<file path="config.mk">
export PLATFORM = ihp-sg13g2
export DESIGN_NAME = res_collector
export DESIGN_NICKNAME = d
export VERILOG_FILES = /design/src/rtl/res_collector_pkg.sv /design/src/rtl/res_bank.sv /design/src/rtl/res_collector.sv
export SDC_FILE = /design/constraint.sdc
export NUM_CORES = 2
export LEC_CHECK = 0
export BUFFER_PORTS_ARGS = -buffer_cell sg13g2_buf_2
export CAP_MARGIN = 20
export CORE_MARGIN = 20
export CORE_UTILIZATION = 46
export DETAILED_ROUTE_END_ITERATION = 8
export GPL_TIMING_DRIVEN = 1
export PLACE_DENSITY = 0.66
export SLEW_MARGIN = 0
export SYNTH_ARGS = -nofsm -noshare
export SYNTH_HDL_FRONTEND = slang
export SYNTH_HIERARCHICAL = 1
export SYNTH_SLANG_ARGS = --single-unit
</file>
<file path="constraint.sdc">
create_clock -name clk_i -period 1.95 [get_ports clk_i]
set_input_delay 0.0975 -clock clk_i [delete_from_list [all_inputs] [get_ports clk_i]]
set_output_delay 0.0975 -clock clk_i [all_outputs]
set_load 0.005 [all_outputs]
</file>
<file path="src/rtl/res_collector_pkg.sv">
// res_collector_pkg: shared types and widths for the result collector.
//   bank_state_e : per-bank occupancy state (empty / filling / full)
//   DROP_CNT_W   : width of the saturating overrun counter
//   BATCH_CNT_W  : width of the wrapping completed-batch counter
//   CSUM_W       : width of the optional per-bank modular checksum
package res_collector_pkg;

  typedef enum logic [1:0] {
    StEmpty   = 2'd0,
    StFilling = 2'd1,
    StFull    = 2'd2
  } bank_state_e;

  localparam int unsigned DROP_CNT_W  = 16;
  localparam int unsigned BATCH_CNT_W = 32;
  localparam int unsigned CSUM_W      = 16;

  // Index width for NUM items; at least one bit so NUM=1 still elaborates.
  function automatic int unsigned idx_width(input int unsigned num);
    return (num > 1) ? $clog2(num) : 1;
  endfunction

endpackage

</file>
<file path="src/rtl/res_bank.sv">
// res_bank: one ping-pong bank of the result collector.
// Holds NUM items plus an occupancy state. Optional checksum when
// RES_COLLECTOR_CSUM_EN is defined.
// Ports:
//   clk_i, reset_i : clock, synchronous active-high reset
//   wr_en_i        : store wr_data_i at wr_idx_i (caller guarantees bank not full)
//   wr_idx_i       : item index; writing index NUM-1 makes the bank full
//   wr_data_i      : item data
//   free_i         : batch consumed, bank returns to empty (only asserted when full)
//   state_o        : current bank state
//   data_o         : flat item storage, item k at [k*ITEM_WIDTH +: ITEM_WIDTH]
//   csum_o         : modular sum of stored items (RES_COLLECTOR_CSUM_EN only)
module res_bank
  import res_collector_pkg::*;
#(
  parameter int unsigned NUM        = 100,
  parameter int unsigned ITEM_WIDTH = 8,
  parameter int unsigned IDX_W      = idx_width(NUM)
) (
  input  logic                      clk_i,
  input  logic                      reset_i,
  input  logic                      wr_en_i,
  input  logic [IDX_W-1:0]          wr_idx_i,
  input  logic [ITEM_WIDTH-1:0]     wr_data_i,
  input  logic                      free_i,
  output bank_state_e               state_o,
`ifdef RES_COLLECTOR_CSUM_EN
  output logic [CSUM_W-1:0]         csum_o,
`endif
  output logic [NUM*ITEM_WIDTH-1:0] data_o
);

  localparam logic [IDX_W-1:0] LastIdx = IDX_W'(NUM - 1);

  bank_state_e              state_q, state_d;
  logic [NUM*ITEM_WIDTH-1:0] data_q;

  always_comb begin
    state_d = state_q;
    if (free_i) begin
      state_d = StEmpty;
    end else if (wr_en_i) begin
      state_d = (wr_idx_i == LastIdx) ? StFull : StFilling;
    end
  end

  always_ff @(posedge clk_i) begin
    if (reset_i) begin
      state_q <= StEmpty;
    end else begin
      state_q <= state_d;
    end
  end

  // Storage needs no reset: contents are only observed while the bank is full.
  always_ff @(posedge clk_i) begin
    if (wr_en_i) begin
      data_q[int'(wr_idx_i)*ITEM_WIDTH +: ITEM_WIDTH] <= wr_data_i;
    end
  end

  assign state_o = state_q;
  assign data_o  = data_q;

`ifdef RES_COLLECTOR_CSUM_EN
  logic [CSUM_W-1:0] csum_q, csum_d;

  always_comb begin
    csum_d = csum_q;
    if (free_i) begin
      csum_d = '0;
    end else if (wr_en_i) begin
      csum_d = csum_q + CSUM_W'(wr_data_i);
    end
  end

  always_ff @(posedge clk_i) begin
    if (reset_i) begin
      csum_q <= '0;
    end else begin
      csum_q <= csum_d;
    end
  end

  assign csum_o = csum_q;
`endif

endmodule

</file>
<file path="src/rtl/res_collector.sv">
// res_collector: packs NUM consecutive valid results into a batch word using two
// ping-pong banks and presents full batches with a valid/ready handshake.
// The producer is never back-pressured; items arriving while the write bank is
// still full are dropped and counted.
// Optional macro RES_COLLECTOR_CSUM_EN adds a per-batch 16-bit checksum output.
// Ports:
//   clk_i, reset_i : clock, synchronous active-high reset
//   res_i          : result item
//   res_valid_i    : res_i valid this cycle
//   batch_o        : presented batch (0 while not valid), item 0 in the LSBs
//   batch_valid_o  : a full batch is presented
//   batch_ready_i  : consumer accepts the presented batch
//   batch_cnt_o    : batches completed since reset (wraps)
//   drop_cnt_o     : items dropped for overrun (saturates)
//   batch_csum_o   : presented batch checksum (RES_COLLECTOR_CSUM_EN only)
module res_collector
  import res_collector_pkg::*;
#(
  parameter int unsigned NUM        = 100,
  parameter int unsigned ITEM_WIDTH = 8
) (
  input  logic                      clk_i,
  input  logic                      reset_i,
  input  logic [ITEM_WIDTH-1:0]     res_i,
  input  logic                      res_valid_i,
  output logic [NUM*ITEM_WIDTH-1:0] batch_o,
  output logic                      batch_valid_o,
  input  logic                      batch_ready_i,
  output logic [BATCH_CNT_W-1:0]    batch_cnt_o,
`ifdef RES_COLLECTOR_CSUM_EN
  output logic [CSUM_W-1:0]         batch_csum_o,
`endif
  output logic [DROP_CNT_W-1:0]     drop_cnt_o
);

  localparam int unsigned IdxW = idx_width(NUM);
  localparam logic [IdxW-1:0] LastIdx = IdxW'(NUM - 1);

  logic                   wsel_q, wsel_d;
  logic                   rsel_q, rsel_d;
  logic [IdxW-1:0]        widx_q, widx_d;
  logic [BATCH_CNT_W-1:0] batch_cnt_q, batch_cnt_d;
  logic [DROP_CNT_W-1:0]  drop_cnt_q, drop_cnt_d;

  bank_state_e               bank_state [2];
  logic [NUM*ITEM_WIDTH-1:0] bank_data  [2];
  logic [1:0]                bank_wr_en;
  logic [1:0]                bank_free;

  logic accept, drop, last, xfer;

  always_comb begin
    // Item in the reset cycle is ignored, so gate everything with reset.
    accept = res_valid_i && !reset_i && (bank_state[wsel_q] != StFull);
    drop   = res_valid_i && !reset_i && (bank_state[wsel_q] == StFull);
    last   = accept && (widx_q == LastIdx);
    xfer   = batch_valid_o && batch_ready_i && !reset_i;

    bank_wr_en         = 2'b00;
    bank_wr_en[wsel_q] = accept;
    bank_free          = 2'b00;
    bank_free[rsel_q]  = xfer;

    widx_d      = widx_q;
    wsel_d      = wsel_q;
    rsel_d      = rsel_q;
    batch_cnt_d = batch_cnt_q;
    drop_cnt_d  = drop_cnt_q;

    if (accept) begin
      widx_d = last ? '0 : widx_q + IdxW'(1);
    end
    if (last) begin
      wsel_d      = ~wsel_q;
      batch_cnt_d = batch_cnt_q + BATCH_CNT_W'(1);
    end
    if (xfer) begin
      rsel_d = ~rsel_q;
    end
    if (drop && (drop_cnt_q != '1)) begin
      drop_cnt_d = drop_cnt_q + DROP_CNT_W'(1);
    end
  end

  always_ff @(posedge clk_i) begin
    if (reset_i) begin
      wsel_q      <= 1'b0;
      rsel_q      <= 1'b0;
      widx_q      <= '0;
      batch_cnt_q <= '0;
      drop_cnt_q  <= '0;
    end else begin
      wsel_q      <= wsel_d;
      rsel_q      <= rsel_d;
      widx_q      <= widx_d;
      batch_cnt_q <= batch_cnt_d;
      drop_cnt_q  <= drop_cnt_d;
    end
  end

`ifdef RES_COLLECTOR_CSUM_EN
  logic [CSUM_W-1:0] bank_csum [2];
`endif

  for (genvar b = 0; b < 2; b++) begin : g_bank
    res_bank #(
      .NUM        (NUM),
      .ITEM_WIDTH (ITEM_WIDTH),
      .IDX_W      (IdxW)
    ) u_bank (
      .clk_i     (clk_i),
      .reset_i   (reset_i),
      .wr_en_i   (bank_wr_en[b]),
      .wr_idx_i  (widx_q),
      .wr_data_i (res_i),
      .free_i    (bank_free[b]),
      .state_o   (bank_state[b]),
`ifdef RES_COLLECTOR_CSUM_EN
      .csum_o    (bank_csum[b]),
`endif
      .data_o    (bank_data[b])
    );
  end

  always_comb begin
    batch_valid_o = (bank_state[rsel_q] == StFull);
    batch_o       = batch_valid_o ? bank_data[rsel_q] : '0;
  end

`ifdef RES_COLLECTOR_CSUM_EN
  assign batch_csum_o = batch_valid_o ? bank_csum[rsel_q] : '0;
`endif

  assign batch_cnt_o = batch_cnt_q;
  assign drop_cnt_o  = drop_cnt_q;

endmodule
</file>
-- Word-level counts from Yosys, hierarchy flattened
Index checks and enable logic that the tools add are counted.
Widths: inputs -> output; s select.
- shift operators: 2
- bitwise gates (word level): 6
- add/sub/neg operators: 4
- equality and inequality tests: 5
- order comparisons: 6
- multiplexer cells: 18
- reductions and logical operators: 12
- operator list (kind ; number):
    $mux 800 ; 4
    $bwmux 800 ; 2
    $shift 8x34->800 const A ; 1
    $shiftx 8x34->800 ; 1
    $neg 10->34 ; 1
    $add 32x1->32 const B ; 1
    $add 16x1->16 const B ; 1
    $ne 16x16->1 const B ; 1
    $mux 2 ; 7
    $logic_and 1x1->1 ; 9
    $add 7x1->7 const B ; 1
    $eq 7x7->1 const B ; 1
    $mux 7 ; 1
    $and 2x2->2 ; 2
    $eq 2x2->1 const B ; 2
    $ge 2x2->1 const B ; 2
    $lt 1x2->1 const B ; 2
    $not 1->2 ; 2
    $reduce_or 2->1 ; 2
    $demux 1 s1 ; 2
    $ge 1x1->1 const B ; 2
    $mux 1 ; 2
    $ne 2x2->1 const B ; 1
    $not 1->1 ; 2
    $logic_not 1->1 ; 1
- output and inout bits: 849
- register bits: 1661
- logic and storage cells: 62
- input bits: 12

-- Depth between registers and ports, before layout
- word-level depth: 9
- gate-level depth with buffers: 13
- mapped depth without buffers: 6

-- Modules after synthesis
The synthesis kept the hierarchy.
- modules (own cells, without submodules) (module ; area each (um^2) ; instances ; seq. area each (um^2) ; cells an instance):
    res_bank (g_bank[0].u_bank) ; 61060.0 ; 1 ; 39289.0 ; 2458
    res_bank (g_bank[1].u_bank) ; 60630.0 ; 1 ; 39289.0 ; 2425
    res_collector ; 29001.4 ; 1 ; 2792.4 ; 3073

-- Least setup slack after synthesis
OpenSTA, ideal clock, no wires.
- kind: input to register
- from: input port res_valid_i
- to: register g_bank[0].u_bank.data_q[58]
- library setup time: 0.122 ns
- required time: 1.828 ns
- stages on the path: 12
- data arrival time: 1.318 ns
- slack: 0.510 ns
- buffers on the path: 6
- cell sequence: buf_8 nand2b_1 buf_4 nor3_1 buf_4 buf_4 and3_1 buf_4 nand2_2 nor4_2 buf_8 mux2_1
- word-level cells in the longest chain between the ends: 3
- ends and longest elaborated chain (what ; line ; text):
    start: declaration ; res_collector.sv:25 ; input logic res_valid_i,
    $logic_and 1x1->1 (2 in series) ; res_collector.sv:54 ; accept = res_valid_i && !reset_i && (bank_state[wsel_q] != StFull);
    $and 2x2->2 (no source line) ; -- ;
    net bank_wr_en[0] ; res_collector.sv:47 ; logic [1:0] bank_wr_en;
    end signal: indexed assignment ; res_bank.sv:58 ; data_q[int'(wr_idx_i)*ITEM_WIDTH +: ITEM_WIDTH] <= wr_data_i;
    end: declaration ; res_bank.sv:36 ; logic [NUM*ITEM_WIDTH-1:0] data_q;
The timed path passes the listed nets, and every way through them passes these cells.
A chain may end at the register's enable or synchronous reset.

-- Worst setup path after layout
- from: input port reset_i
- to: register g_bank[0].u_bank.data_q[438]
- word-level cells in the longest chain between the ends: 4
- ends and longest elaborated chain (what ; line ; text):
    start: declaration ; res_collector.sv:23 ; input logic reset_i,
    $logic_not 1->1 ; res_collector.sv:54 ;
    $logic_and 1x1->1 (2 in series) ; res_collector.sv:54 ;
    $and 2x2->2 (no source line) ; -- ;
    net bank_wr_en[0] ; res_collector.sv:47 ;
The timed path passes the listed nets, and every way through them passes these cells.

==> results.md <==
* CP Launch Type: primary input
* Metal2 WL at 212300 microns
* Rel. slew slack at 74.59%
* Maximum VDD drop at 15.22 mV
* Clock root buffer: buf_16
* Setup Crit Path Kind: in2reg
* DR WL Metal4 at 28420 microns
* Worst flop-to-flop path endpoint: g_bank[1].u_bank/data_o[566]
* Minimum hold slack at 0.2092 ns
* CTS H-Tree Depth at 5
* Seq/Total Area, Yosys at 54.00%
* Clock network power share at 39.0%
* Final worst path period need at 2.054 ns
* GRT Util Overall at 15.38%
* Die Ht at 612.4 microns
* Die extent in x at 612.4 microns
* Diodes inserted at 0
* CTS tree: done
* Synthesized instance count at 7956
* Hold endpoint: g_bank[1].u_bank/data_o[784]
* Launch point of the worst reg-to-reg path: widx_q[3]
* P_int at 67140 uW
* Worst skew pair latency at 0.47 ns
* Switching power at 12810 uW
* Area delta synth->final at 25.90%
* Yosys top cell area share at 54.00%
* Initial antenna violation count at 1
* Fillers at 16590
* Synth top area cells: dfrbpq_1, mux2_1, a21oi_1, nor2b_1, nor2_1
* Max-fanout violation count at 1
* F_max at 486.8 MHz
* Via/cell ratio at 6.066
* Comb power frac at 3.1%
* Outcome: finished, violations left
* Finished Cell Area at 0.1897 sq mm
* Final hold vios at 0
* Detailed Routing Iterations Pass 1 at 7
* Final Net Count at 11210
* Antenna Nets Post-Route at 0
* Unrepaired setup endpoints after global routing: yes
* Port buffer count at 860
* Min-Delay Startpoint: res_i[0]
* Seq pwr share at 57.8%
* Syn avg cell area at 18.94 sq um
* Register-to-Register Setup Slack at 0.01 ns
* First-pass GRT wire length at 629600 microns
* Routed vias at 68030
* Leading area contributor after synthesis: dfrbpq_1
* Initial DRC count at 5142
* Placed inst area at 0.1743 sq mm
* CP required at 2.27 ns
* Leakage at 9.696 uW
* Slew Limit Fails at 0
* Power density cells at 421.5 mW/mm^2
* Most numerous cell in the Yosys netlist: dfrbpq_1
* Synth unique cells at 38
* Clk slew on worst S/H paths at 0.03 ns
* Sw Ratio at 16.02%
* Share of layout cells above drive strength 1 at 19.83%
* Total Wirelength at 469000 microns
* Final setup vio count at 46
* Routed wire per std cell at 41.82 microns
* Largest net degree at the start of global routing at 17
* Initial Util at 46.45%
* Worst min-delay path category: in2reg
* Hpwl dp at 381300 microns
* Tapcell Cnt at 0
* Worst Max-Slew Pin Slew at 0.6372 ns
* Metal3 WL at 223300 microns
* Die Area at 0.3750 sq mm
* Register bit total from synthesis at 1661
* Multi-input gate area at 0.05995 sq mm
* GRT overflow at 0
* Tcrit/Tclk final at 105.3%
* Reg area at 0.08138 sq mm
* Core area at 0.3244 sq mm
* Top cells by count, synth: dfrbpq_1, mux2_1, nor2_1
* Top_reg_cell synth: dfrbpq_1
* Max FO, Critical Path at 8
* GPL Wtd Cong at 0.6360
* Crit end category: flip-flop
* Cell Area, Synth at 0.1507 sq mm
* Final WS setup at -0.1040 ns
* Final worst clock skew at 0.02468 ns
* IO Count at 861
* Synth warn at 5
* Failing checks: max-fanout violations, negative setup slack
* Worst EP arrival at 2.37 ns
* FF-to-FF path depth at 7
* Max-cap violations at 0
* TritonCTS Sinks at 1661
* CTS buffer count at 257
* Vias in the first global route at 67580
* Cell row count at 150
* Remaining DRCs at 0
* CTS max path bufs at 4
* Hold Crit Depth at 4
==> layout by cell type (no fill, tap or decap), drive strengths merged, types with 28 or more instances in the layout <==
cell type     n
nor4         39
tiehi      1661
nand2       301
nor3        136
nand2b       34
a21oi       880
nand3       140
nor2b       827
dfrbpq     1661
and2         44
buf        2521
nor2        963
mux2       1317
inv          87
nand4        96
or3          28
o21ai       330
==> kinds of logic after synthesis <==
kind of cell | count (synthesis) | synth area share (%)
mux | 1317 | 15.86
buf+inv | 1017 | 6.924
xor+xnor | 32 | 0.3082
simple gates | 2694 | 15.39
compound gates | 1232 | 7.507
other cells | 3 | 0.01445
flops | 1661 | 54.00
==> state kept, by name, indices dropped and copies added (netlist names) <==
register	cells
g_bank.u_bank/data_o	1600
rsel_q	1
g_bank.u_bank/state_o	4
wsel_q	1
batch_cnt_o	32
widx_q	7
drop_cnt_o	16
==> worst max-delay path: stages <==
cell and delay, ns:
dlygate4sd3_1 0.37, buf_2 0.10, nand2b_1 0.26, nor3_1 0.14, buf_2 0.17, buf_1 0.18, nand3b_1 0.14, nand2b_1 0.13
buf_1 0.18, nor3_2 0.27, buf_8 0.17, mux2_1 0.16
==> routing by layer <==
layer / GRT usage, % / part of all wire [%] / vias to the layer above
Metal2: 33.34 / 45 / 32220
Metal4: 1.471 / 6.1 / 296
Metal3: 26.88 / 48 / 2619
Metal1: - / - / 32900
Metal5: 0.4032 / 1.1 / -
==> power groups by stage <==
stage / Clock (uW) / Sequential, uW / Combinational, uW
floorplan: 0 / 46600 / 1240
global placement: 0 / 46600 / 2330
detailed placement: 0 / 46600 / 2340
CTS: 31100 / 46200 / 2360
global route: 32300 / 46200 / 2650
finish: 31200 / 46200 / 2500
==> what timing repair did <==
| action | CTS | global route |
|---|---|---|
| gates cloned | 0 | 0 |
| setup buffers | 8 | 10 |
| gates resized for setup | 211 | 458 |
| pin swaps | 3 | 15 |
| hold buffers | 8 | 2 |
| setup endpoints to repair | 825 | 808 |
| endpoints found under the hold margin | 26 | 2 |
==> final cells by class <==
class                   count  area share (%)
repair buffers           2257           12.36
multi-input cells        5275           31.60
inverters                  87          0.2506
flip-flops and latches   1661           42.89
clock buffers             274           6.540
tie cells                1661           6.354
==> metrics by stage <==
step | setup slack (ns) | utilization [%] | instances | total power (uW) | setup TNS, ns
2_1_floorplan | 0.5096 | - | 9614 | 47840 | 0
4_1_cts | -0.003426 | 57.83 | 11200 | 79670 | -0.003426
6_report | -0.1040 | 58.48 | 11220 | 79960 | -2.181
3_5_place_dp | -0.2516 | 53.74 | 10910 | 48960 | -6.249
3_3_place_gp | -0.2456 | 53.73 | 10910 | 48940 | -5.778
5_1_grt | -0.1062 | 58.48 | 11220 | 81150 | -1.631
==> worst max path at each step <==
stage                                     start                            to
CTS                 g_bank[1].u_bank/state_o[1]                  batch_o[738]
finish                                  reset_i  g_bank[0].u_bank/data_o[438]
global route        g_bank[0].u_bank/state_o[0]                  batch_o[258]
global placement                        reset_i  g_bank[0].u_bank/data_o[437]
detailed placement                      reset_i  g_bank[0].u_bank/data_o[432]
floorplan                           res_valid_i   g_bank[0].u_bank/data_o[58]
(Power assumes the default switching activity.)
